The PDK used here is ASAP7 with modified .lib files: the timing, capacitance and power values were changed, while the .lef, .gds and wire RC files are unchanged. All results below are for the modified .lib, and differ from what the original PDK gives.

[src/rtl/apb_slave_regfile.sv]
// APB slave register file: parameterised width, depth, access modes and wait states.
// Optional byte-strobe support is enabled by defining APB_SLV_PSTRB_EN.
module apb_slave_regfile #(
    parameter int unsigned                DATA_WIDTH  = 32,
    parameter int unsigned                ADDR_WIDTH  = 2,
    parameter int unsigned                NUM_REGS    = 4,
    parameter logic [2*NUM_REGS-1:0]      REG_MODE    = 8'b11_00_10_01,
    parameter logic [DATA_WIDTH-1:0]      RESET_VAL   = '0,
    parameter logic [31:0]                FIXED_VAL   = 32'hDEAD_BEEF,
    parameter int unsigned                WAIT_CYCLES = 0
) (
    input  logic                           p_clk,
    input  logic                           p_rst,
    input  logic                           p_sel,
    input  logic                           p_enable,
    input  logic                           p_write,
    input  logic [ADDR_WIDTH-1:0]          p_addr,
    input  logic [DATA_WIDTH-1:0]          p_w_data,
`ifdef APB_SLV_PSTRB_EN
    input  logic [DATA_WIDTH/8-1:0]        p_strb,
`endif
    output logic                           p_ready,
    output logic                           p_slv_err,
    output logic [DATA_WIDTH-1:0]          p_r_data,
    input  logic [NUM_REGS*DATA_WIDTH-1:0] hw_status,
    output logic [NUM_REGS*DATA_WIDTH-1:0] reg_out
);

    localparam int unsigned STRB_W = DATA_WIDTH / 8;
    localparam int unsigned CNT_W  = 4;

    localparam logic [1:0] MODE_RW    = 2'b00;
    localparam logic [1:0] MODE_RO    = 2'b01;
    localparam logic [1:0] MODE_WO    = 2'b10;
    localparam logic [1:0] MODE_FIXED = 2'b11;

    // Reject configurations the address decode and wait counter cannot support.
    if (NUM_REGS == 0 || NUM_REGS > (1 << ADDR_WIDTH) || (DATA_WIDTH % 8) != 0
        || WAIT_CYCLES > 15) begin : g_param_check
        $error("apb_slave_regfile: illegal parameter combination");
    end

    typedef enum logic [0:0] {
        S_IDLE   = 1'b0,
        S_ACCESS = 1'b1
    } state_t;

    state_t                  state_q, state_d;
    logic [CNT_W-1:0]        cnt_q, cnt_d;
    logic [DATA_WIDTH-1:0]   mem_q [NUM_REGS];
    logic [DATA_WIDTH-1:0]   mem_d [NUM_REGS];

    logic                    ready_c;
    logic                    err_c;
    logic                    in_range_c;
    logic [1:0]              mode_c;
    logic [DATA_WIDTH-1:0]   cur_mem_c;
    logic [DATA_WIDTH-1:0]   cur_hw_c;
    logic [DATA_WIDTH-1:0]   rd_c;
    logic [DATA_WIDTH-1:0]   wmask_c;
    logic                    strb_nz_c;

    // Byte-lane write mask and the "strobe on a read" condition.
    always_comb begin
        wmask_c   = '1;
        strb_nz_c = 1'b0;
`ifdef APB_SLV_PSTRB_EN
        for (int b = 0; b < STRB_W; b++) begin
            wmask_c[8*b +: 8] = {8{p_strb[b]}};
        end
        strb_nz_c = |p_strb;
`endif
    end

    // Decode the addressed register: range, mode, storage and status slice.
    always_comb begin
        in_range_c = 1'b0;
        mode_c     = MODE_FIXED;
        cur_mem_c  = '0;
        cur_hw_c   = '0;
        for (int i = 0; i < NUM_REGS; i++) begin
            if (p_addr == ADDR_WIDTH'(i)) begin
                in_range_c = 1'b1;
                mode_c     = REG_MODE[2*i +: 2];
                cur_mem_c  = mem_q[i];
                cur_hw_c   = hw_status[i*DATA_WIDTH +: DATA_WIDTH];
            end
        end
    end

    // Completion strobe, error classification and read mux for the current access.
    always_comb begin
        ready_c = !p_rst && (state_q == S_ACCESS) && (cnt_q == CNT_W'(WAIT_CYCLES))
                  && p_sel && p_enable;
        if (!in_range_c) begin
            err_c = 1'b1;
        end else if (p_write) begin
            err_c = (mode_c == MODE_RO) || (mode_c == MODE_FIXED);
        end else begin
            err_c = (mode_c == MODE_WO) || strb_nz_c;
        end
        case (mode_c)
            MODE_RW: rd_c = cur_mem_c;
            MODE_RO: rd_c = cur_hw_c;
            MODE_WO: rd_c = '0;
            default: rd_c = DATA_WIDTH'(FIXED_VAL);
        endcase
        p_ready   = ready_c;
        p_slv_err = ready_c && err_c;
        p_r_data  = (ready_c && !err_c && !p_write) ? rd_c : '0;
    end

    // Next-state logic for the transfer FSM, wait counter and register storage.
    always_comb begin
        state_d = state_q;
        cnt_d   = cnt_q;
        mem_d   = mem_q;
        case (state_q)
            S_IDLE: begin
                if (p_sel && !p_enable) begin
                    state_d = S_ACCESS;
                    cnt_d   = '0;
                end
            end
            S_ACCESS: begin
                if (!p_sel || ready_c) begin
                    state_d = S_IDLE;
                    cnt_d   = '0;
                end else if (cnt_q != CNT_W'(WAIT_CYCLES)) begin
                    cnt_d = cnt_q + CNT_W'(1);
                end
            end
            default: begin
                state_d = S_IDLE;
                cnt_d   = '0;
            end
        endcase
        if (ready_c && p_write && !err_c) begin
            for (int i = 0; i < NUM_REGS; i++) begin
                if (p_addr == ADDR_WIDTH'(i)) begin
                    mem_d[i] = (mem_q[i] & ~wmask_c) | (p_w_data & wmask_c);
                end
            end
        end
    end

    // State, counter and storage registers; reset wins over any in-flight write.
    always_ff @(posedge p_clk) begin
        if (p_rst) begin
            state_q <= S_IDLE;
            cnt_q   <= '0;
            for (int i = 0; i < NUM_REGS; i++) begin
                mem_q[i] <= RESET_VAL;
            end
        end else begin
            state_q <= state_d;
            cnt_q   <= cnt_d;
            for (int i = 0; i < NUM_REGS; i++) begin
                mem_q[i] <= mem_d[i];
            end
        end
    end

    // Expose writable storage to core logic; RO and FIXED slices read as zero.
    always_comb begin
        for (int i = 0; i < NUM_REGS; i++) begin
            if (REG_MODE[2*i +: 2] == MODE_RW || REG_MODE[2*i +: 2] == MODE_WO) begin
                reg_out[i*DATA_WIDTH +: DATA_WIDTH] = mem_q[i];
            end else begin
                reg_out[i*DATA_WIDTH +: DATA_WIDTH] = '0;
            end
        end
    end

endmodule
[config.mk]
export PLATFORM = asap7
export DESIGN_NAME = apb_slave_regfile
export DESIGN_NICKNAME = d
export VERILOG_FILES = /design/src/rtl/apb_slave_regfile.sv
export SDC_FILE = /design/constraint.sdc
export NUM_CORES = 1
export LEC_CHECK = 0
export BC_NLDM_LIB_FILES = /design/modified/asap7sc7p5t_AO_RVT_FF_nldm_211120.lib /design/modified/asap7sc7p5t_INVBUF_RVT_FF_nldm_220122.lib /design/modified/asap7sc7p5t_OA_RVT_FF_nldm_211120.lib /design/modified/asap7sc7p5t_SIMPLE_RVT_FF_nldm_211120.lib /design/modified/asap7sc7p5t_SEQ_RVT_FF_nldm_220123.lib
export BUFFER_PORTS_ARGS = -buffer_cell BUFx4_ASAP7_75t_R
export CELL_PAD_IN_SITES_DETAIL_PLACEMENT = 1
export CELL_PAD_IN_SITES_GLOBAL_PLACEMENT = 2
export CORE_ASPECT_RATIO = 0.75
export CORE_MARGIN = 1
export CORE_UTILIZATION = 24
export CORNER = BC
export CTS_CLUSTER_DIAMETER = 20
export DETAILED_ROUTE_END_ITERATION = 7
export PLACE_DENSITY = 0.84
export REMOVE_ABC_BUFFERS = 1
export SYNTH_ARGS = -nofsm -noshare
export SYNTH_HDL_FRONTEND = slang
export SYNTH_SLANG_ARGS = --single-unit
[constraint.sdc]
# times in ps, capacitances in fF
create_clock -name p_clk -period 420 [get_ports p_clk]
set_input_delay 42 -clock p_clk [delete_from_list [all_inputs] [get_ports p_clk]]
set_output_delay 42 -clock p_clk [all_outputs]
set_load 0.5 [all_outputs]
[asap7_excerpts/config.mk]
# Some lines of asap7/config.mk
# The design's config.mk overrides what is set with ?=.
export DONT_USE_CELLS          = *x1p*_ASAP7* *xp*_ASAP7*
export DONT_USE_CELLS          += SDF* ICG*
export IO_PLACER_H             ?= M4
export IO_PLACER_V             ?= M5
export PLACE_DENSITY ?= 0.60
export MIN_ROUTING_LAYER       ?= M2
export MIN_CLK_ROUTING_LAYER   ?= M4
export MAX_ROUTING_LAYER       ?= M7
[asap7_excerpts/tech.lef]
# Some lines of asap7/lef/asap7_tech_1x_201209.lef
LAYER M1
  TYPE ROUTING ;
  DIRECTION VERTICAL ;
  PITCH 0.036 ;
  WIDTH 0.018 ;
END M1
LAYER M2
  TYPE ROUTING ;
  DIRECTION HORIZONTAL ;
  WIDTH 0.018 ;
  PITCH 0.045 0.036 ;
END M2
LAYER M3
  TYPE ROUTING ;
  DIRECTION VERTICAL ;
  PITCH 0.036 ;
  WIDTH 0.018 ;
END M3
LAYER M4
  TYPE ROUTING ;
  DIRECTION HORIZONTAL ;
  PITCH 0.048 ;
  WIDTH 0.024 ;
END M4
LAYER M5
  TYPE ROUTING ;
  DIRECTION VERTICAL ;
  PITCH 0.048 ;
  WIDTH 0.024 ;
END M5
LAYER M6
  TYPE ROUTING ;
  DIRECTION HORIZONTAL ;
  PITCH 0.064 ;
  WIDTH 0.032 ;
END M6
LAYER M7
  TYPE ROUTING ;
  DIRECTION VERTICAL ;
  PITCH 0.064 ;
  WIDTH 0.032 ;
  TYPE ROUTING ;
  DIRECTION VERTICAL ;
END M7
# Some lines of asap7/lef/asap7sc7p5t_28_R_1x_220121a.lef
SITE asap7sc7p5t
  CLASS CORE ;
  SIZE 0.054 BY 0.270 ;
END asap7sc7p5t
[asap7_excerpts/setRC.tcl]
# Some lines of asap7/setRC.tcl
# Resistance in kohm and capacitance in fF, per um of wire. Final timing uses extracted values instead.
set_layer_rc -layer M2 -resistance 4.62311E-02 -capacitance 1.84542E-01
set_layer_rc -layer M3 -resistance 3.63251E-02 -capacitance 1.53955E-01
set_layer_rc -layer M4 -resistance 2.03083E-02 -capacitance 1.89434E-01
set_layer_rc -layer M5 -resistance 1.93005E-02 -capacitance 1.71593E-01
set_layer_rc -layer M6 -resistance 1.18619E-02 -capacitance 1.76146E-01
set_layer_rc -layer M7 -resistance 1.25311E-02 -capacitance 1.47030E-01
set_wire_rc -signal -resistance 3.23151E-02 -capacitance 1.73323E-01
set_wire_rc -clock -resistance 5.13971E-02 -capacitance 1.44549E-01
[asap7_excerpts/modified/cells.lib]
/* modified .lib: these are not the original PDK's values */
/* An excerpt, not the whole library; the values are the modified ones that the flow read. Cells:
   for some kinds of gate, the type with the most instances after synthesis (run 1). It also covers
   part of the worst setup path after layout (run 1). Delay tables are given for some arcs of that
   path, cut to the rows and columns near its slews and loads. Of an arc's conditions, only those
   that set its delay on the path are kept. The other tables are samples, cut to their first index
   points. All files have the units and conditions of the first. Other cells, attributes and tables
   are omitted. */
/* /design/modified/asap7sc7p5t_AO_RVT_FF_nldm_211120.lib (modified) */
library (asap7sc7p5t_AO_RVT_FF_nldm_211120) {
  delay_model : table_lookup;
  capacitive_load_unit (1,ff);
  leakage_power_unit : "1pW";
  time_unit : "1ps";
  voltage_unit : "1V";
  nom_voltage : 0.77;
  lu_table_template (delay_template_7x7_x1) {
    variable_1 : input_net_transition;
    variable_2 : total_output_net_capacitance;
  }
  power_lut_template (power_template_7x7_x1) {
    variable_1 : input_transition_time;
    variable_2 : total_output_net_capacitance;
  }
  cell (AO21x1_ASAP7_75t_R) {
    area : 0.08748;
    leakage_power () {
      value : 42.6479;
    }
    pin (Y) {
      direction : output;
      function : "(A1 * A2) + (B)";
      timing () {
        related_pin : "A1";
        timing_sense : positive_unate;
        timing_type : combinational;
        cell_rise (delay_template_7x7_x1) {
          index_1 ("5, 10");
          index_2 ("0.72, 1.44, 2.88");
          values ( \
            "6.89108, 8.16234, 10.4394", \
            "7.38175, 8.65508, 10.9291" \
          );
        }
      }
      internal_power () {
        related_pin : "B";
        when : "(!A1 * !A2)";
        rise_power (power_template_7x7_x1) {
          index_1 ("5, 10");
          index_2 ("0.72, 1.44");
          values ( \
            "0.127054, 0.133031", \
            "0.120954, 0.125872" \
          );
        }
      }
    }
    pin (A1) {
      direction : input;
      capacitance : 0.688209;
      rise_capacitance : 0.688209;
      fall_capacitance : 0.678873;
    }
    pin (A2) {
      direction : input;
      capacitance : 0.703932;
      rise_capacitance : 0.703932;
      fall_capacitance : 0.703741;
    }
    pin (B) {
      direction : input;
      capacitance : 0.704254;
      rise_capacitance : 0.695768;
      fall_capacitance : 0.704254;
    }
  }
}
/* /design/modified/asap7sc7p5t_INVBUF_RVT_FF_nldm_220122.lib (modified) */
library (asap7sc7p5t_INVBUF_RVT_FF_nldm_211120) {
  lu_table_template (delay_template_7x7_x1) {
    variable_1 : input_net_transition;
    variable_2 : total_output_net_capacitance;
  }
  cell (BUFx2_ASAP7_75t_R) {
    area : 0.0729;
    leakage_power () {
      value : 40.8799;
    }
    pin (Y) {
      direction : output;
      function : "A";
    }
    pin (A) {
      direction : input;
      capacitance : 0.709762;
      rise_capacitance : 0.709762;
      fall_capacitance : 0.709348;
    }
  }
  cell (BUFx4_ASAP7_75t_R) {
    area : 0.10206;
    pin (Y) {
      direction : output;
      function : "A";
      timing () {
        related_pin : "A";
        timing_sense : positive_unate;
        timing_type : combinational;
        cell_fall (delay_template_7x7_x1) {
          index_1 ("10, 20");
          index_2 ("2.88, 5.76, 11.52");
          values ( \
            "19.0212, 21.4505, 25.4254", \
            "22.2472, 24.6622, 28.6354" \
          );
        }
      }
    }
    pin (A) {
      direction : input;
      capacitance : 0.715818;
      rise_capacitance : 0.715818;
      fall_capacitance : 0.715231;
    }
  }
  cell (INVx1_ASAP7_75t_R) {
    area : 0.04374;
    leakage_power () {
      value : 17.9389;
    }
    pin (Y) {
      direction : output;
      function : "!A";
      timing () {
        related_pin : "A";
        timing_sense : negative_unate;
        timing_type : combinational;
        cell_rise (delay_template_7x7_x1) {
          index_1 ("5, 10, 20");
          index_2 ("0.72, 1.44, 2.88");
          values ( \
            "2.88291, 3.9791, 6.12562", \
            "3.70332, 4.91255, 7.04939", \
            "4.86435, 6.47058, 9.00161" \
          );
        }
      }
    }
    pin (A) {
      direction : input;
      capacitance : 0.779436;
      rise_capacitance : 0.779393;
      fall_capacitance : 0.779436;
    }
  }
}
/* /design/modified/asap7sc7p5t_OA_RVT_FF_nldm_211120.lib (modified) */
library (asap7sc7p5t_OA_RVT_FF_nldm_211120) {
  lu_table_template (delay_template_7x7_x1) {
    variable_1 : input_net_transition;
    variable_2 : total_output_net_capacitance;
  }
  power_lut_template (power_template_7x7_x1) {
    variable_1 : input_transition_time;
    variable_2 : total_output_net_capacitance;
  }
  cell (OA211x2_ASAP7_75t_R) {
    area : 0.11664;
    leakage_power () {
      value : 62.6259;
    }
    pin (Y) {
      direction : output;
      function : "(A1 * B * C) + (A2 * B * C)";
      timing () {
        related_pin : "B";
        timing_sense : positive_unate;
        timing_type : combinational;
        when : "(A1 * A2 * C)";
        cell_fall (delay_template_7x7_x1) {
          index_1 ("80, 160");
          index_2 ("1.44, 2.88, 5.76");
          values ( \
            "43.8148, 46.5753, 50.8988", \
            "58.7515, 61.8263, 66.5164" \
          );
        }
      }
      timing () {
        related_pin : "C";
        timing_sense : positive_unate;
        timing_type : combinational;
        when : "(A1 * A2 * B)";
        cell_fall (delay_template_7x7_x1) {
          index_1 ("10, 20, 40");
          index_2 ("23.04, 46.08");
          values ( \
            "52.1055, 76.4361", \
            "55.1094, 79.4333", \
            "61.4318, 85.7614" \
          );
        }
      }
      internal_power () {
        related_pin : "C";
        when : "(!A1 * A2 * B)";
        rise_power (power_template_7x7_x1) {
          index_1 ("5, 10, 20");
          index_2 ("1.44, 2.88");
          values ( \
            "0.249127, 0.25564", \
            "0.246817, 0.253109", \
            "0.243949, 0.249265" \
          );
        }
      }
    }
    pin (A1) {
      direction : input;
      capacitance : 0.633164;
      rise_capacitance : 0.627868;
      fall_capacitance : 0.633164;
    }
    pin (A2) {
      direction : input;
      capacitance : 0.66739;
      rise_capacitance : 0.666978;
      fall_capacitance : 0.66739;
    }
    pin (B) {
      direction : input;
      capacitance : 0.51131;
      rise_capacitance : 0.51131;
      fall_capacitance : 0.50344;
    }
    pin (C) {
      direction : input;
      capacitance : 0.523295;
      rise_capacitance : 0.523295;
      fall_capacitance : 0.513796;
    }
  }
}
/* /design/modified/asap7sc7p5t_SIMPLE_RVT_FF_nldm_211120.lib (modified) */
library (asap7sc7p5t_SIMPLE_RVT_FF_nldm_250407) {
  lu_table_template (delay_template_7x7) {
    variable_1 : input_net_transition;
    variable_2 : total_output_net_capacitance;
  }
  cell (AND2x2_ASAP7_75t_R) {
    area : 0.08748;
    cell_leakage_power : 56.6615;
    leakage_power () {
      value : 56.6615;
    }
    pin (Y) {
      direction : output;
      function : "(A * B)";
    }
    pin (A) {
      direction : input;
      capacitance : 0.62208;
      rise_capacitance : 0.62208;
      fall_capacitance : 0.60966;
    }
    pin (B) {
      direction : input;
      capacitance : 0.634712;
      rise_capacitance : 0.633753;
      fall_capacitance : 0.634712;
    }
  }
  cell (AND4x2_ASAP7_75t_R) {
    area : 0.11664;
    pin (Y) {
      direction : output;
      function : "(A * B * C * D)";
      timing () {
        related_pin : "B";
        timing_sense : positive_unate;
        timing_type : combinational;
        cell_fall (delay_template_7x7) {
          index_1 ("10, 20, 40");
          index_2 ("2.88, 5.76, 11.52");
          values ( \
            "9.08083, 11.1117, 14.8907", \
            "10.802, 12.8405, 16.6229", \
            "13.3119, 15.4006, 19.2215" \
          );
        }
      }
    }
    pin (A) {
      direction : input;
      capacitance : 0.722533;
      rise_capacitance : 0.721345;
      fall_capacitance : 0.722533;
    }
    pin (B) {
      direction : input;
      capacitance : 0.675006;
      rise_capacitance : 0.675006;
      fall_capacitance : 0.662988;
    }
    pin (C) {
      direction : input;
      capacitance : 0.672504;
      rise_capacitance : 0.672504;
      fall_capacitance : 0.660096;
    }
    pin (D) {
      direction : input;
      capacitance : 0.692008;
      rise_capacitance : 0.692008;
      fall_capacitance : 0.678558;
    }
  }
  cell (AND5x2_ASAP7_75t_R) {
    area : 0.2916;
    pin (Y) {
      direction : output;
      function : "(A * B * C * D * E)";
      timing () {
        related_pin : "E";
        timing_sense : positive_unate;
        timing_type : combinational;
        cell_fall (delay_template_7x7) {
          index_1 ("5, 10");
          index_2 ("11.52, 23.04, 46.08");
          values ( \
            "18.675, 26.2555, 41.093", \
            "19.5983, 27.1691, 42.0147" \
          );
        }
      }
    }
    pin (A) {
      direction : input;
      capacitance : 1.19529;
      rise_capacitance : 1.19161;
      fall_capacitance : 1.19529;
    }
    pin (B) {
      direction : input;
      capacitance : 1.14246;
      rise_capacitance : 1.14246;
      fall_capacitance : 1.10835;
    }
    pin (C) {
      direction : input;
      capacitance : 1.17743;
      rise_capacitance : 1.17743;
      fall_capacitance : 1.14302;
    }
    pin (D) {
      direction : input;
      capacitance : 1.1408;
      rise_capacitance : 1.1408;
      fall_capacitance : 1.10248;
    }
    pin (E) {
      direction : input;
      capacitance : 1.12791;
      rise_capacitance : 1.12791;
      fall_capacitance : 1.08954;
    }
  }
  cell (NAND2x1_ASAP7_75t_R) {
    area : 0.08748;
    cell_leakage_power : 41.623;
    leakage_power () {
      value : 41.623;
    }
    pin (Y) {
      direction : output;
      function : "(!A) + (!B)";
      timing () {
        related_pin : "A";
        timing_sense : negative_unate;
        timing_type : combinational;
        cell_rise (delay_template_7x7) {
          index_1 ("5, 10, 20");
          index_2 ("0.72, 1.44");
          values ( \
            "6.1264, 7.70819", \
            "7.42124, 9.01248", \
            "9.7125, 11.6058" \
          );
        }
      }
    }
    pin (A) {
      direction : input;
      capacitance : 1.32715;
      rise_capacitance : 1.32715;
      fall_capacitance : 1.28573;
    }
    pin (B) {
      direction : input;
      capacitance : 1.32908;
      rise_capacitance : 1.3271;
      fall_capacitance : 1.32908;
    }
  }
  cell (NOR2x1_ASAP7_75t_R) {
    area : 0.08748;
    cell_leakage_power : 22.9365;
    leakage_power () {
      value : 22.9365;
    }
    pin (Y) {
      direction : output;
      function : "(!A * !B)";
      timing () {
        related_pin : "A";
        timing_sense : negative_unate;
        timing_type : combinational;
        cell_rise (delay_template_7x7) {
          index_1 ("5, 10, 20");
          index_2 ("0.72, 1.44, 2.88");
          values ( \
            "6.17799, 7.89804, 11.2622", \
            "7.28769, 9.06264, 12.4437", \
            "8.71734, 10.8336, 14.5904" \
          );
        }
      }
    }
    pin (A) {
      direction : input;
      capacitance : 1.06765;
      rise_capacitance : 1.0317;
      fall_capacitance : 1.06765;
    }
    pin (B) {
      direction : input;
      capacitance : 1.08211;
      rise_capacitance : 1.08211;
      fall_capacitance : 1.08019;
    }
  }
  cell (OR3x1_ASAP7_75t_R) {
    area : 0.08748;
    cell_leakage_power : 28.3946;
    leakage_power () {
      value : 28.3946;
    }
    pin (Y) {
      direction : output;
      function : "(A) + (B) + (C)";
      timing () {
        related_pin : "A";
        timing_sense : positive_unate;
        timing_type : combinational;
        cell_rise (delay_template_7x7) {
          index_1 ("5, 10, 20");
          index_2 ("0.72, 1.44");
          values ( \
            "6.98987, 8.44627", \
            "7.97454, 9.43278", \
            "9.31952, 10.7988" \
          );
        }
      }
    }
    pin (A) {
      direction : input;
      capacitance : 0.660232;
      rise_capacitance : 0.660232;
      fall_capacitance : 0.658992;
    }
    pin (B) {
      direction : input;
      capacitance : 0.619319;
      rise_capacitance : 0.607475;
      fall_capacitance : 0.619319;
    }
    pin (C) {
      direction : input;
      capacitance : 0.652731;
      rise_capacitance : 0.639495;
      fall_capacitance : 0.652731;
    }
  }
  cell (TIELOx1_ASAP7_75t_R) {
    area : 0.04374;
    cell_leakage_power : 1.06099;
    leakage_power () {
      value : 1.06099;
    }
    pin (L) {
      direction : output;
      function : "0";
    }
  }
  cell (XNOR2x2_ASAP7_75t_R) {
    area : 0.16038;
    cell_leakage_power : 114.23;
    leakage_power () {
      value : 114.23;
    }
    pin (Y) {
      direction : output;
      function : "(A * B) + (!A * !B)";
      timing () {
        related_pin : "A";
        timing_sense : non_unate;
        timing_type : combinational;
        cell_rise (delay_template_7x7) {
          index_1 ("5, 10");
          index_2 ("1.44, 2.88, 5.76");
          values ( \
            "19.0765, 21.1625, 24.9076", \
            "20.1394, 22.2304, 25.9718" \
          );
        }
      }
    }
    pin (A) {
      direction : input;
      capacitance : 1.12553;
      rise_capacitance : 1.11886;
      fall_capacitance : 1.12553;
    }
    pin (B) {
      direction : input;
      capacitance : 1.05491;
      rise_capacitance : 1.05491;
      fall_capacitance : 0.954946;
    }
  }
}
/* /design/modified/asap7sc7p5t_SEQ_RVT_FF_nldm_220123.lib (modified) */
library (asap7sc7p5t_SEQ_RVT_FF_nldm_220123) {
  lu_table_template (delay_template_7x7) {
    variable_1 : input_net_transition;
    variable_2 : total_output_net_capacitance;
  }
  power_lut_template (passive_power_template_7x1) {
    variable_1 : input_transition_time;
  }
  cell (DFFHQNx1_ASAP7_75t_R) {
    area : 0.2916;
    leakage_power () {
      value : 63.2932;
    }
    pin (QN) {
      direction : output;
      function : "IQN";
      timing () {
        related_pin : "CLK";
        timing_sense : non_unate;
        timing_type : rising_edge;
        cell_fall (delay_template_7x7) {
          index_1 ("20, 40");
          index_2 ("1.44, 2.88, 5.76, 11.52");
          values ( \
            "37.2308, 42.5986, 50.8401, 64.5978", \
            "40.8775, 46.2441, 54.4854, 68.2334" \
          );
        }
      }
    }
    pin (CLK) {
      direction : input;
      capacitance : 0.756914;
      rise_capacitance : 0.750301;
      fall_capacitance : 0.756914;
      internal_power () {
        when : "(!D * !QN)";
        fall_power (passive_power_template_7x1) {
          index_1 ("5, 10");
          values ( \
            "0.737237, 0.731286" \
          );
        }
      }
    }
    pin (D) {
      direction : input;
      capacitance : 0.900957;
      rise_capacitance : 0.900957;
      fall_capacitance : 0.897921;
    }
    ff (IQN,IQNN) {
      clocked_on : "CLK";
      next_state : "!D";
    }
  }
}
(results with the modified .lib)
======== Use of the excerpt's cells after synthesis (run 1) ========
cells by type
  cell type        number  area of all instances (µm²)
  OA211x2          88      10.264
  BUFx2            86      6.269
  AO21x1           81      7.086
  INVx1            74      3.237
  DFFHQNx1         69      20.120
  OR3x1            22      1.925
  AND2x2           13      1.137
  NAND2x1          4       0.350
  NOR2x1           3       0.262
  AND5x2           1       0.292
  XNOR2x2          1       0.160
  AND4x2           1       0.117
  TIELOx1          1       0.044
  other types (9)  42      4.184
  total            486     55.448

======== Worst setup path after layout (run 1), arc by arc ========
With extracted wires. A load is pins plus wire; the timer also models wire resistance, so a delay can differ from the table's value at that load.
start of the path
  path type ............................... reg-to-output
  launch clock arrival .................... 45.7 ps
arcs
  cell type  arc      edge in and out  input wire delay (ps)  input transition (ps)  load (fF)  cell delay (ps)
  DFFHQNx1   CLK->QN  rise->fall       0.0                    20.2                   4.70       47.6
  AND4x2     B->Y     fall->fall       0.6                    32.9                   4.02       13.0
  AND5x2     E->Y     fall->fall       0.5                    8.0                    16.37      16.8
  OA211x2    C->Y     fall->fall       7.9                    36.6                   26.38      59.3
  OA211x2    B->Y     fall->fall       13.4                   81.1                   0.95       43.1
  BUFx4      A->Y     fall->fall       0.1                    10.5                   0.82       17.4
at the end point
  arrival ................................. 265.5 ps
  required time ........................... 378.0 ps
  path slack .............................. 112.5 ps

(results with the modified .lib)
==> results by group, run 1 <==
Synthesis
  – Sequential area share after synthesis: 36.3%
  – Synthesized-area fraction occupied by and/or/nand/nor cells: under 10%
  – Compound-gate portion of the synthesized area: approximately a third
  – Most common cell in the netlist: OA211x2
  – Largest family of logic cells by synthesized area: compound AO/OA/AOI/OAI gates
  – Post-synth top area cell: DFFHQNx1
  – Synth async-reset ratio: 0%
  – Synth Warn #: 1
  – Cells after Synth: slightly below 500
  – Synth cell count leaders: OA211x2 (88), BUFx2 (86), AO21x1 (81)
  – Yosys top cell area share: 36.3%
  – Syn Std Cell Area: between 50 and 60 um2
  – Avg Cell Area, Syn: 0.114 um2
  – Ys flop type: DFFHQNx1
  – Top cells by area, synth: DFFHQNx1 (36%), OA211x2 (19%), AO21x1 (13%)
  – Post-synthesis register bit count: approximately 70
  – Adder-cell area share of the yosys netlist: 0%
  – XOR/XNOR Fraction of Synth Area: less than 1%
  – Yosys cell types: 22

Place
  – Routability cong.: between 0.5 and 0.6
  – Place WS: roughly 120 ps
  – Cell area after placement: between 70 and 80 um2
  – Port Buffers: between 150 and 200
  – Post-DP HPWL: approximately 1300 um

Worst setup path
  – CP max FO: 32
  – Critical Path Sink: p_r_data[9]
  – R2r startpoint: cnt_q[0]
  – CP Capture Type: output pin
  – FF-to-FF path depth: 6
  – Crit path launch type: flop
  – CP required: 378 ps
  – Critical R2R Capture: cnt_q[2]
  – Worst setup path startpoint: cnt_q[0]
  – Crit path arrival time: roughly 270 ps
  – Critical path class: flop to output pin
  – R2R Setup Slk: between 150 and 200 ps

Timing
  – Fmax: around 3300 MHz
  – Period utilization: between 70% and 80%
  – Setup TNS: 0 ps
  – Relative slew slack: a little over two fifths
  – Min Tclk post-route: around 310 ps
  – RSZ-0062 raised after global routing: false
  – Fin Hold WS: 3.73 ps
  – Worst-margin pin slew: between 150 and 200 ps
  – Slew Limit Fails: 0
  – Final setup fails: 0
  – Setup WS post-layout: ~110 ps
  – Final Hold Viols: 0
  – Clock Skews: 3.74 ps

Clocking
  – Reg clk slew, reported paths: around 20 ps
  – CTS Root Cell: BUFx4
  – CTS Hold Bufs: 0
  – Post-CTS Setup Repair Bufs: 0
  – CTS tree: done
  – H-tree Lvls: 3
  – Clk buf depth: 2
  – Clock latency on the worst-skew pair: about 47 ps
  – Sink Count: slightly below 70
  – TritonCTS Buffers: 9
  – Resized Gates After CTS: 0

Die
  – Floorplan core area: approximately 230 um2
  – Die span in y: between 15 and 20 um
  – Die area: between 200 and 300 um2
  – Die W: about 20 um
  – Top Ports: around 330
  – Site Rows: between 40 and 50
  – Initial Util: between 20% and 30%

Final layout
  – Register area: around 20 um2
  – Util after Layout: between 30% and 40%
  – Area taken by multi-input logic gates: 23.9 um2
  – Area Growth Syn to Fin: 29.3%
  – Nets@finish: around 800
  – Antenna cells: 0
  – FILL cells: about 1300
  – Layout cell share with drive strength beyond 1: a little under half
  – Finished Cell Area: 71.7 um2

Job
  – Max-cap violation count: 0

Route
  – DR pass1 iterations: 3
  – Post-route DRC violation count: 0
  – DR WL M4: between 200 and 250 um
  – Via count: 4891
  – M2 wire length: 728 um
  – Vias/cell: ~6.7
  – DRT iter0 DRCs: about 100
  – Routed WL: between 1500 and 2000 um
  – Post-route ant nets: 0
  – M3 wire length: around 780 um
  – Wirelength per Cell: approximately 2.5 um

Pwr
  – Peak VDD IR: ~1.4 mV
  – Sw Share: 32.8%
  – Clk pwr share: a little over a third
  – Cell leakage power: roughly 25 nW
  – Int Pwr: between 0.3 and 0.4 mW
  – Sequential share of power: 53.5%
  – Combinational Power Share: a little under an eighth
  – Psw: approximately 0.15 mW
  – P per Cell Area: around 6500 mW/mm2

GRT
  – First-pass GRT wire length: ~2700 um
  – Vias in the first global route: 4943
  – Gr ovfl total: 0
  – Tot GR Track Use: under 10%
  – Largest net degree at the start of global routing: 68

Min path
  – HP Start: p_rst
  – HP Class: input pin to flop

Outcome
  – Outcome: completed
critical path: stages, from the launching register on:
cell and delay, ps:
DFFHQNx1 48, AND4x2 13, AND5x2 17, OA211x2 59, OA211x2 43, BUFx4 17
flip-flops by register name, indices dropped and copies added, names as in the netlist:
signal	cells
cnt_q	4
state_q	1
reg_out	64
how the worst min path moves through the flow:
stage | cells past startpoint | slack [ps] | endpoint
CTS | 2 | 1 | cnt_q[0]
detailed placement | 2 | 40 | state_q
floorplan | 1 | 36 | cnt_q[0]
global route | 2 | 0.6 | cnt_q[0]
global placement | 2 | 39 | state_q
finish | 2 | 4 | cnt_q[0]
per-stage QoR:
stage	cells	total power [mW]
5_1_grt	728	0.480
3_3_place_gp	712	0.312
4_1_cts	728	0.470
2_1_floorplan	445	0.282
6_report	728	0.467
3_5_place_dp	712	0.313
cell families (layout without fill, tap and decap cells):
logic type | after synthesis | count (layout)
AND/OR/NAND/NOR | 58 | 58
XOR/XNOR | 1 | 1
flip-flops | 69 | 69
other | 1 | 64
AO/OA/AOI/OAI | 179 | 179
buffers and inverters | 178 | 261
placed cells by master, fill, tap and decap left out, drive strengths merged, types with 2 or more instances in the layout:
cell    Yosys  routed
OA21        5       5
OA211      88      88
TIELO       1      64
AO21       81      81
OR3        22      22
INV        74      81
AOI21       2       2
AND2       13      13
DFFHQN     69      69
NOR2        3       3
OAI21       2       2
BUF       104     180
NAND2       4       4
AND3       13      13
cell type report:
class                   instances  area share (%)
flip-flops and latches         69            28.1
well taps                      96            3.90
tie cells                      64            3.90
clock inverters                 7           0.671
inverters                      74            4.51
repair buffers                171            24.3
multi-input cells             238            33.4
clock buffers                   9            1.28
power by group through the flow:
stage	Clock [mW]	Sequential (mW)	Combinational, mW
floorplan	0	0.260	0.0224
global placement	0	0.260	0.0518
detailed placement	0	0.260	0.0528
CTS	0.167	0.250	0.0530
global route	0.174	0.249	0.0568
finish	0.164	0.250	0.0534
metal layers:
layer,global-route usage (%),vias up,share of wire (%)
M5,2.22,0,5.2
M7,0,-,0
M4,4.38,132,12
M1,-,1810,-
M2,15.7,2570,40
M6,0,0,0
M3,13.7,379,43
Power figures use the tool's default switching activity.
==> run 2: changes to the inputs <==
Settings changed: ABC_AREA set to 1, CORE_UTILIZATION 24 to 22, PLACE_DENSITY 0.84 to 0.75.
Clock period 420 ps to 270 ps, I/O delays scaled along.
(results with the modified .lib)
==> run 2 against run 1 <==
- routed wire length grew 15%
- utilization shrank 3.2 points
- sequential share of layout area shrank 5.0 points
- flip-flop and latch count is the same
- count of clock-buffer cells in the layout is the same
==> results by group, run 2 <==
Worst setup path
  – CP required: 243 ps (-135 ps)
  – R2R Setup Slk: 61 ps (-113 ps)
  – CP max FO: 25 (-22%)
  – Crit path launch type: flop
  – Critical R2R Capture: reg_out[53]
  – Crit path arrival time: 208 ps (-58 ps)
  – Critical path class: flop to output pin
  – CP Capture Type: output pin
  – FF-to-FF path depth: 5 (-1)
  – R2r startpoint: cnt_q[0]

Synthesis
  – Synth cell count leaders: INVx1 (146), BUFx2 (103), AOI21x1 (92)
  – Yosys top cell area share: 29.4% (-6.9 points)
  – Synth Warn #: 1 (unchanged)
  – Avg Cell Area, Syn: 0.108 um2 (-5.7%)
  – Most common cell in the netlist: INVx1
  – Top cells by area, synth: DFFHQNx1 (29%), AOI21x1 (16%), BUFx2 (11%)
  – Yosys cell types: 27 (+23%)
  – Post-synth top area cell: DFFHQNx1
  – Cells after Synth: 637 (+31%)
  – Synth async-reset ratio: 0% (unchanged)
  – Ys flop type: DFFHQNx1
  – Post-synthesis register bit count: 69 (unchanged)
  – Syn Std Cell Area: 68.5 um2 (+24%)
  – Sequential area share after synthesis: 29.4% (-6.9 points)

Place
  – Place WS: 66.4 ps (-49.2 ps)
  – Routability cong.: 0.527 (-3.2%)
  – Post-DP HPWL: 1460 um (+14%)
  – Port Buffers: 168 (unchanged)

GRT
  – First-pass GRT wire length: 3140 um (+16%)
  – Vias in the first global route: 5741 (+16%)
  – Largest net degree at the start of global routing: 70 (+2.9%)
  – Tot GR Track Use: 6.54% (-0.80 points)
  – Gr ovfl total: 0 (unchanged)

Pwr
  – P per Cell Area: 8770 mW/mm2 (+35%)
  – Peak VDD IR: 2.56 mV (+78%)
  – Total chip power: 0.766 mW (+64%)
  – Cell leakage power: 25.9 nW (+2.5%)

Route
  – Post-route ant nets: 0 (unchanged)
  – Vias/cell: 6.28 (-6.5%)
  – Post-route DRC violation count: 0 (unchanged)
  – DR WL M4: 166 um (-23%)
  – DRT iter0 DRCs: 104 (+5.1%)
  – Via count: 5802 (+19%)
  – DR pass1 iterations: 3 (unchanged)
  – Wirelength per Cell: 2.26 um (-9.7%)
  – M2 wire length: 881 um (+21%)
  – M3 wire length: 919 um (+17%)
  – Routed WL: 2090 um (+15%)

Timing
  – Setup TNS: 0 ps (unchanged)
  – Slew Limit Fails: 0 (unchanged)
  – Setup WS post-layout: 35.2 ps (-77.3 ps)
  – Worst-margin pin slew: 212 ps (+31.4 ps)
  – Final Hold Viols: 0 (unchanged)
  – Clock Skews: 3.05 ps (-0.688 ps)
  – Fin Hold WS: 6.00 ps (+2.26 ps)
  – RSZ-0062 raised after global routing: false
  – Final setup fails: 0 (unchanged)
  – Relative slew slack: 33.7% (-9.8 points)
  – Fmax: between 4000 and 5000 MHz
  – Period utilization: between 80% and 90%
  – Min Tclk post-route: approximately 230 ps

Die
  – Die span in y: 17.3 um (+14%)
  – Die area: 387 um2 (+30%)
  – Initial Util: 22.3% (-2.1 points)
  – Floorplan core area: 307 um2 (+35%)
  – Die W: 22.4 um (+14%)
  – Site Rows: 56 (+17%)
  – Top Ports: 329 (unchanged)

Clocking
  – Sink Count: 69 (unchanged)
  – Clk buf depth: 2 (unchanged)
  – CTS Root Cell: BUFx4
  – Reg clk slew, reported paths: 20 ps (about the same)
  – H-tree Lvls: 3 (unchanged)
  – Resized Gates After CTS: 0 (unchanged)
  – Clock latency on the worst-skew pair: 47 ps (about the same)
  – Post-CTS Setup Repair Bufs: 0 (unchanged)
  – TritonCTS Buffers: 9 (unchanged)
  – CTS tree: done
  – CTS Hold Bufs: 32 (+32)

Final layout
  – Most common cell after layout, fill and taps aside: BUFx4
  – Antenna cells: 0 (unchanged)
  – Area Growth Syn to Fin: 27.5%
  – Max FFs per register: 64 (unchanged)
  – Commonest non-fill, non-tap cells in the layout: BUFx4 (177), INVx1 (150), AOI21x1 (92)
  – Layout cell share with drive strength beyond 1: 30.5% (-16 points)
  – Nets@finish: 974 (+23%)

Min path
  – Hold Path Stages: 5 (+3)
  – HP Class: input pin to flop
  – End point of the worst hold path: reg_out[84]
  – HP Start: p_w_data[20]

Outcome
  – Outcome: completed

Job
  – Max-cap violation count: 0 (unchanged)
==> run 2: changes by cell type in the layout (fill, tap and decap cells not counted), sizes merged, moves of 10 or more <==
cell	previous run	this run
AOI211	0	21
NOR2	3	13
INV	81	157
OR3	22	0
AO21	81	66
OA211	88	0
BUF	180	219
AND4	1	67
AOI21	2	92
==> run 2: through the flow <==
| step | util (%) | cell area, um2 | cells |
|---|---|---|---|
| final | 28.5 | 87.4 | 924 |
| after global routing | 28.5 | 87.4 | 924 |
| after CTS | 28.5 | 87.4 | 924 |
| after detailed placement | 27.3 | 83.8 | 876 |
| after global placement | 27.3 | 83.8 | 876 |
| after floorplan | - | 62.4 | 586 |
==> run 2: final cells by class <==
| class | instances | area [um2] |
|---|---|---|
| flip-flops and latches | 69 | 20.1 |
| clock buffers | 9 | 0.919 |
| repair buffers | 210 | 20.4 |
| tie cells | 64 | 2.80 |
| fillers | 1817 | 220 |
| well taps | 112 | 3.27 |
| clock inverters | 7 | 0.365 |
| inverters | 150 | 6.62 |
| multi-input cells | 303 | 32.9 |
==> run 2: worst max-delay path by stage <==
stage / end / from / cells after the start
2_1_floorplan: p_r_data[14] / p_addr[0] / 5
3_3_place_gp: p_r_data[22] / p_addr[1] / 6
3_5_place_dp: p_r_data[22] / p_addr[1] / 6
4_1_cts: p_r_data[22] / cnt_q[0] / 6
5_1_grt: p_r_data[22] / cnt_q[0] / 6
6_report: p_r_data[29] / cnt_q[0] / 6
==> run 2: cells by family after synthesis <==
family	Yosys count	synth area share (%)
AND/OR/NAND/NOR	114	16.4
XOR/XNOR	2	0.468
buffers and inverters	264	22.6
other	1	0.0638
AO/OA/AOI/OAI	187	31.1
flip-flops	69	29.4
==> run 2: metal layers <==
| layer | global-route usage [%] | vias up | share of wire, % |
|---|---|---|---|
| M2 | 14.7 | 3033 | 42 |
| M1 | - | 2293 | - |
| M3 | 12.0 | 321 | 44 |
| M6 | 0 | 0 | 0 |
| M7 | 0 | - | 0 |
| M4 | 3.09 | 155 | 7.9 |
| M5 | 2.46 | 0 | 5.9 |
==> run 2: worst max-delay path, cell delays in order (launching register included) <==
cell,delay (ps)
DFFHQNx1,47
AND2x2,13
AND4x2,26
AND2x2,12
INVx2,18
NOR2x1,13
BUFx4,19
==> run 2: power by group <==
group | switching, mW | internal (mW) | total (mW)
Clock | 0.187 | 0.0604 | 0.248
Combinational | 0.0867 | 0.0419 | 0.129
Sequential | 0.00139 | 0.388 | 0.390
==> run 3: changes to the inputs <==
Settings changed: CTS_BUF_LIST set to BUFx8_ASAP7_75t_R.
(results with the modified .lib)
==> run 3 against run 2 <==
- hold slack lost 3.1 ps
- non-clock buffer count shrank 31
- die area is the same
- critical endpoint is now p_r_data[22]
==> results by group, run 3 (same netlist as run 2, synthesis figures left out) <==
Die
  – Initial Util: 22.3% (unchanged)
  – Floorplan core area: 307 um2 (unchanged)
  – Die area: 387 um2 (unchanged)
  – Site Rows: 56 (unchanged)
  – Top Ports: 329 (unchanged)
  – Die span in y: 17.3 um (unchanged)
  – Die W: 22.4 um (unchanged)

Worst setup path
  – Crit path launch type: flop
  – R2r startpoint: cnt_q[0]
  – Critical R2R Capture: reg_out[53]
  – R2R Setup Slk: 64 ps (+3 ps)
  – Critical path class: flop to output pin
  – CP required: 243 ps (about the same)
  – Critical Path Sink: p_r_data[22]
  – Crit path arrival time: 200 ps (-8 ps)
  – CP max FO: 25 (unchanged)
  – CP Capture Type: output pin
  – Worst setup path startpoint: cnt_q[0]
  – FF-to-FF path depth: 5 (unchanged)

Timing
  – Final setup fails: 0 (unchanged)
  – Slew Limit Fails: 0 (unchanged)
  – Period utilization: 83.9% (-3.0 points)
  – Clock Skews: 2.80 ps (-0.249 ps)
  – Final Hold Viols: 0 (unchanged)
  – Setup TNS: 0 ps (unchanged)
  – Fmax: 4410 MHz (+3.6%)
  – Worst-margin pin slew: 208 ps (-4.00 ps)
  – Fin Hold WS: 2.91 ps (-3.09 ps)
  – Min Tclk post-route: 227 ps (-8.23 ps)
  – Relative slew slack: 34.9% (+1.3 points)
  – RSZ-0062 raised after global routing: false

Final layout
  – Antenna cells: 0 (unchanged)
  – Commonest non-fill, non-tap cells in the layout: BUFx4 (168), INVx1 (150), AOI21x1 (92)
  – Register area: 20.1 um2 (unchanged)
  – Area Growth Syn to Fin: 25.2%
  – Nets@finish: 943 (-3.2%)
  – Most common cell after layout, fill and taps aside: BUFx4
  – Util after Layout: 27.9% (-0.52 points)
  – Max FFs per register: 64 (unchanged)
  – Layout cell share with drive strength beyond 1: 27.8% (-2.8 points)
  – FILL cells: 1775 (-2.3%)
  – Area taken by multi-input logic gates: 32.9 um2 (unchanged)

Place
  – Post-DP HPWL: 1460 um (unchanged)
  – Routability cong.: 0.527 (unchanged)
  – Port Buffers: 168 (unchanged)

Route
  – Via count: 5675 (-2.2%)
  – DRT iter0 DRCs: 98 (-5.8%)
  – Wirelength per Cell: 2.31 um (+2.3%)
  – Post-route ant nets: 0 (unchanged)
  – Routed WL: 2070 um (-1.1%)
  – Vias/cell: 6.35 (+1.2%)
  – DR pass1 iterations: 3 (unchanged)
  – Post-route DRC violation count: 0 (unchanged)

Pwr
  – Sw Share: 34.2% (-1.8 points)
  – P per Cell Area: 9510 mW/mm2 (+8.4%)
  – Combinational Power Share: 14.7% (-2.1 points)
  – Int Pwr: 0.536 mW (+9.3%)
  – Peak VDD IR: 2.82 mV (+10%)
  – Psw: 0.279 mW (+1.2%)
  – Sequential share of power: 48.1% (-2.7 points)
  – Cell leakage power: 25.6 nW (-1.2%)
  – Clk pwr share: 37.1% (+4.7 points)

GRT
  – Vias in the first global route: 5513 (-4.0%)
  – Tot GR Track Use: 6.48% (-0.057 points)
  – Largest net degree at the start of global routing: 70 (unchanged)
  – Gr ovfl total: 0 (unchanged)
  – First-pass GRT wire length: 3100 um (-1.4%)

Clocking
  – CTS Root Cell: BUFx8
  – Clk buf depth: 2 (unchanged)
  – H-tree Lvls: 3 (unchanged)
  – CTS tree: done
  – Clock latency on the worst-skew pair: 41 ps (-6 ps)
  – Reg clk slew, reported paths: 14 ps (-6 ps)
  – Sink Count: 69 (unchanged)
  – TritonCTS Buffers: 9 (unchanged)

Outcome
  – Outcome: completed

Min path
  – HP Start: p_w_data[20]
  – HP Class: input pin to flop

Job
  – Max-cap violation count: 0 (unchanged)
run 3: worst max-delay path: stages, from the launching register on:
cell	delay, ps
DFFHQNx1	45
AND2x2	13
AND4x2	27
AND2x2	12
INVx2	19
NOR2x1	14
BUFx4	19
run 3: power groups by stage:
| stage | clock network, mW | logic (mW) | registers (mW) |
|---|---|---|---|
| 5_1_grt | 0.323 | 0.128 | 0.392 |
| 3_3_place_gp | 0 | 0.120 | 0.405 |
| 4_1_cts | 0.310 | 0.121 | 0.393 |
| 2_1_floorplan | 0 | 0.0521 | 0.405 |
| 6_report | 0.303 | 0.120 | 0.392 |
| 3_5_place_dp | 0 | 0.121 | 0.405 |
run 3: metrics by stage:
step	power, mW	setup slack, ps	instance area (um2)	std cells
global route	0.843	31.9	85.8	893
finish	0.815	43.4	85.8	893
floorplan	0.457	76.1	62.4	586
CTS	0.823	37.1	85.7	892
global placement	0.525	67.8	83.8	876
detailed placement	0.526	66.4	83.8	876
run 3: worst min-delay path by stage:
stage                     slack (ps)  depth (start not counted)           to
after floorplan                   21                          1     cnt_q[1]
after global placement            35                          2  reg_out[32]
after detailed placement          35                          2  reg_out[42]
after CTS                        0.7                          4  reg_out[94]
after global routing             0.7                          4  reg_out[52]
final                              3                          4  reg_out[84]
run 3: routing by layer:
metal | share of wire (%) | vias to the layer above | wire [um] | GRT usage [%]
M1 | - | 2231 | - | -
M2 | 42 | 2954 | 868 | 14.7
M3 | 43 | 331 | 886 | 11.5
M4 | 8.9 | 159 | 183 | 3.26
M5 | 6.2 | 0 | 129 | 2.60
M6 | 0 | 0 | 0 | 0
M7 | 0 | - | 0 | 0
run 3: area by class of cell:
type                       instances  share of cell area (%)
clock buffer                       9                    1.84
inverter                         150                    7.72
tie                               64                    3.26
timing repair buffer             179                    21.2
tap                              112                    3.81
sequential                        69                    23.5
multi-input combinational        303                    38.3
clock inverter                     7                   0.425
run 3: what timing repair did:
action,CTS,global route
setup buffers,0,0
endpoints found under the hold margin,0,1
hold buffers,0,1
resized for setup,0,0
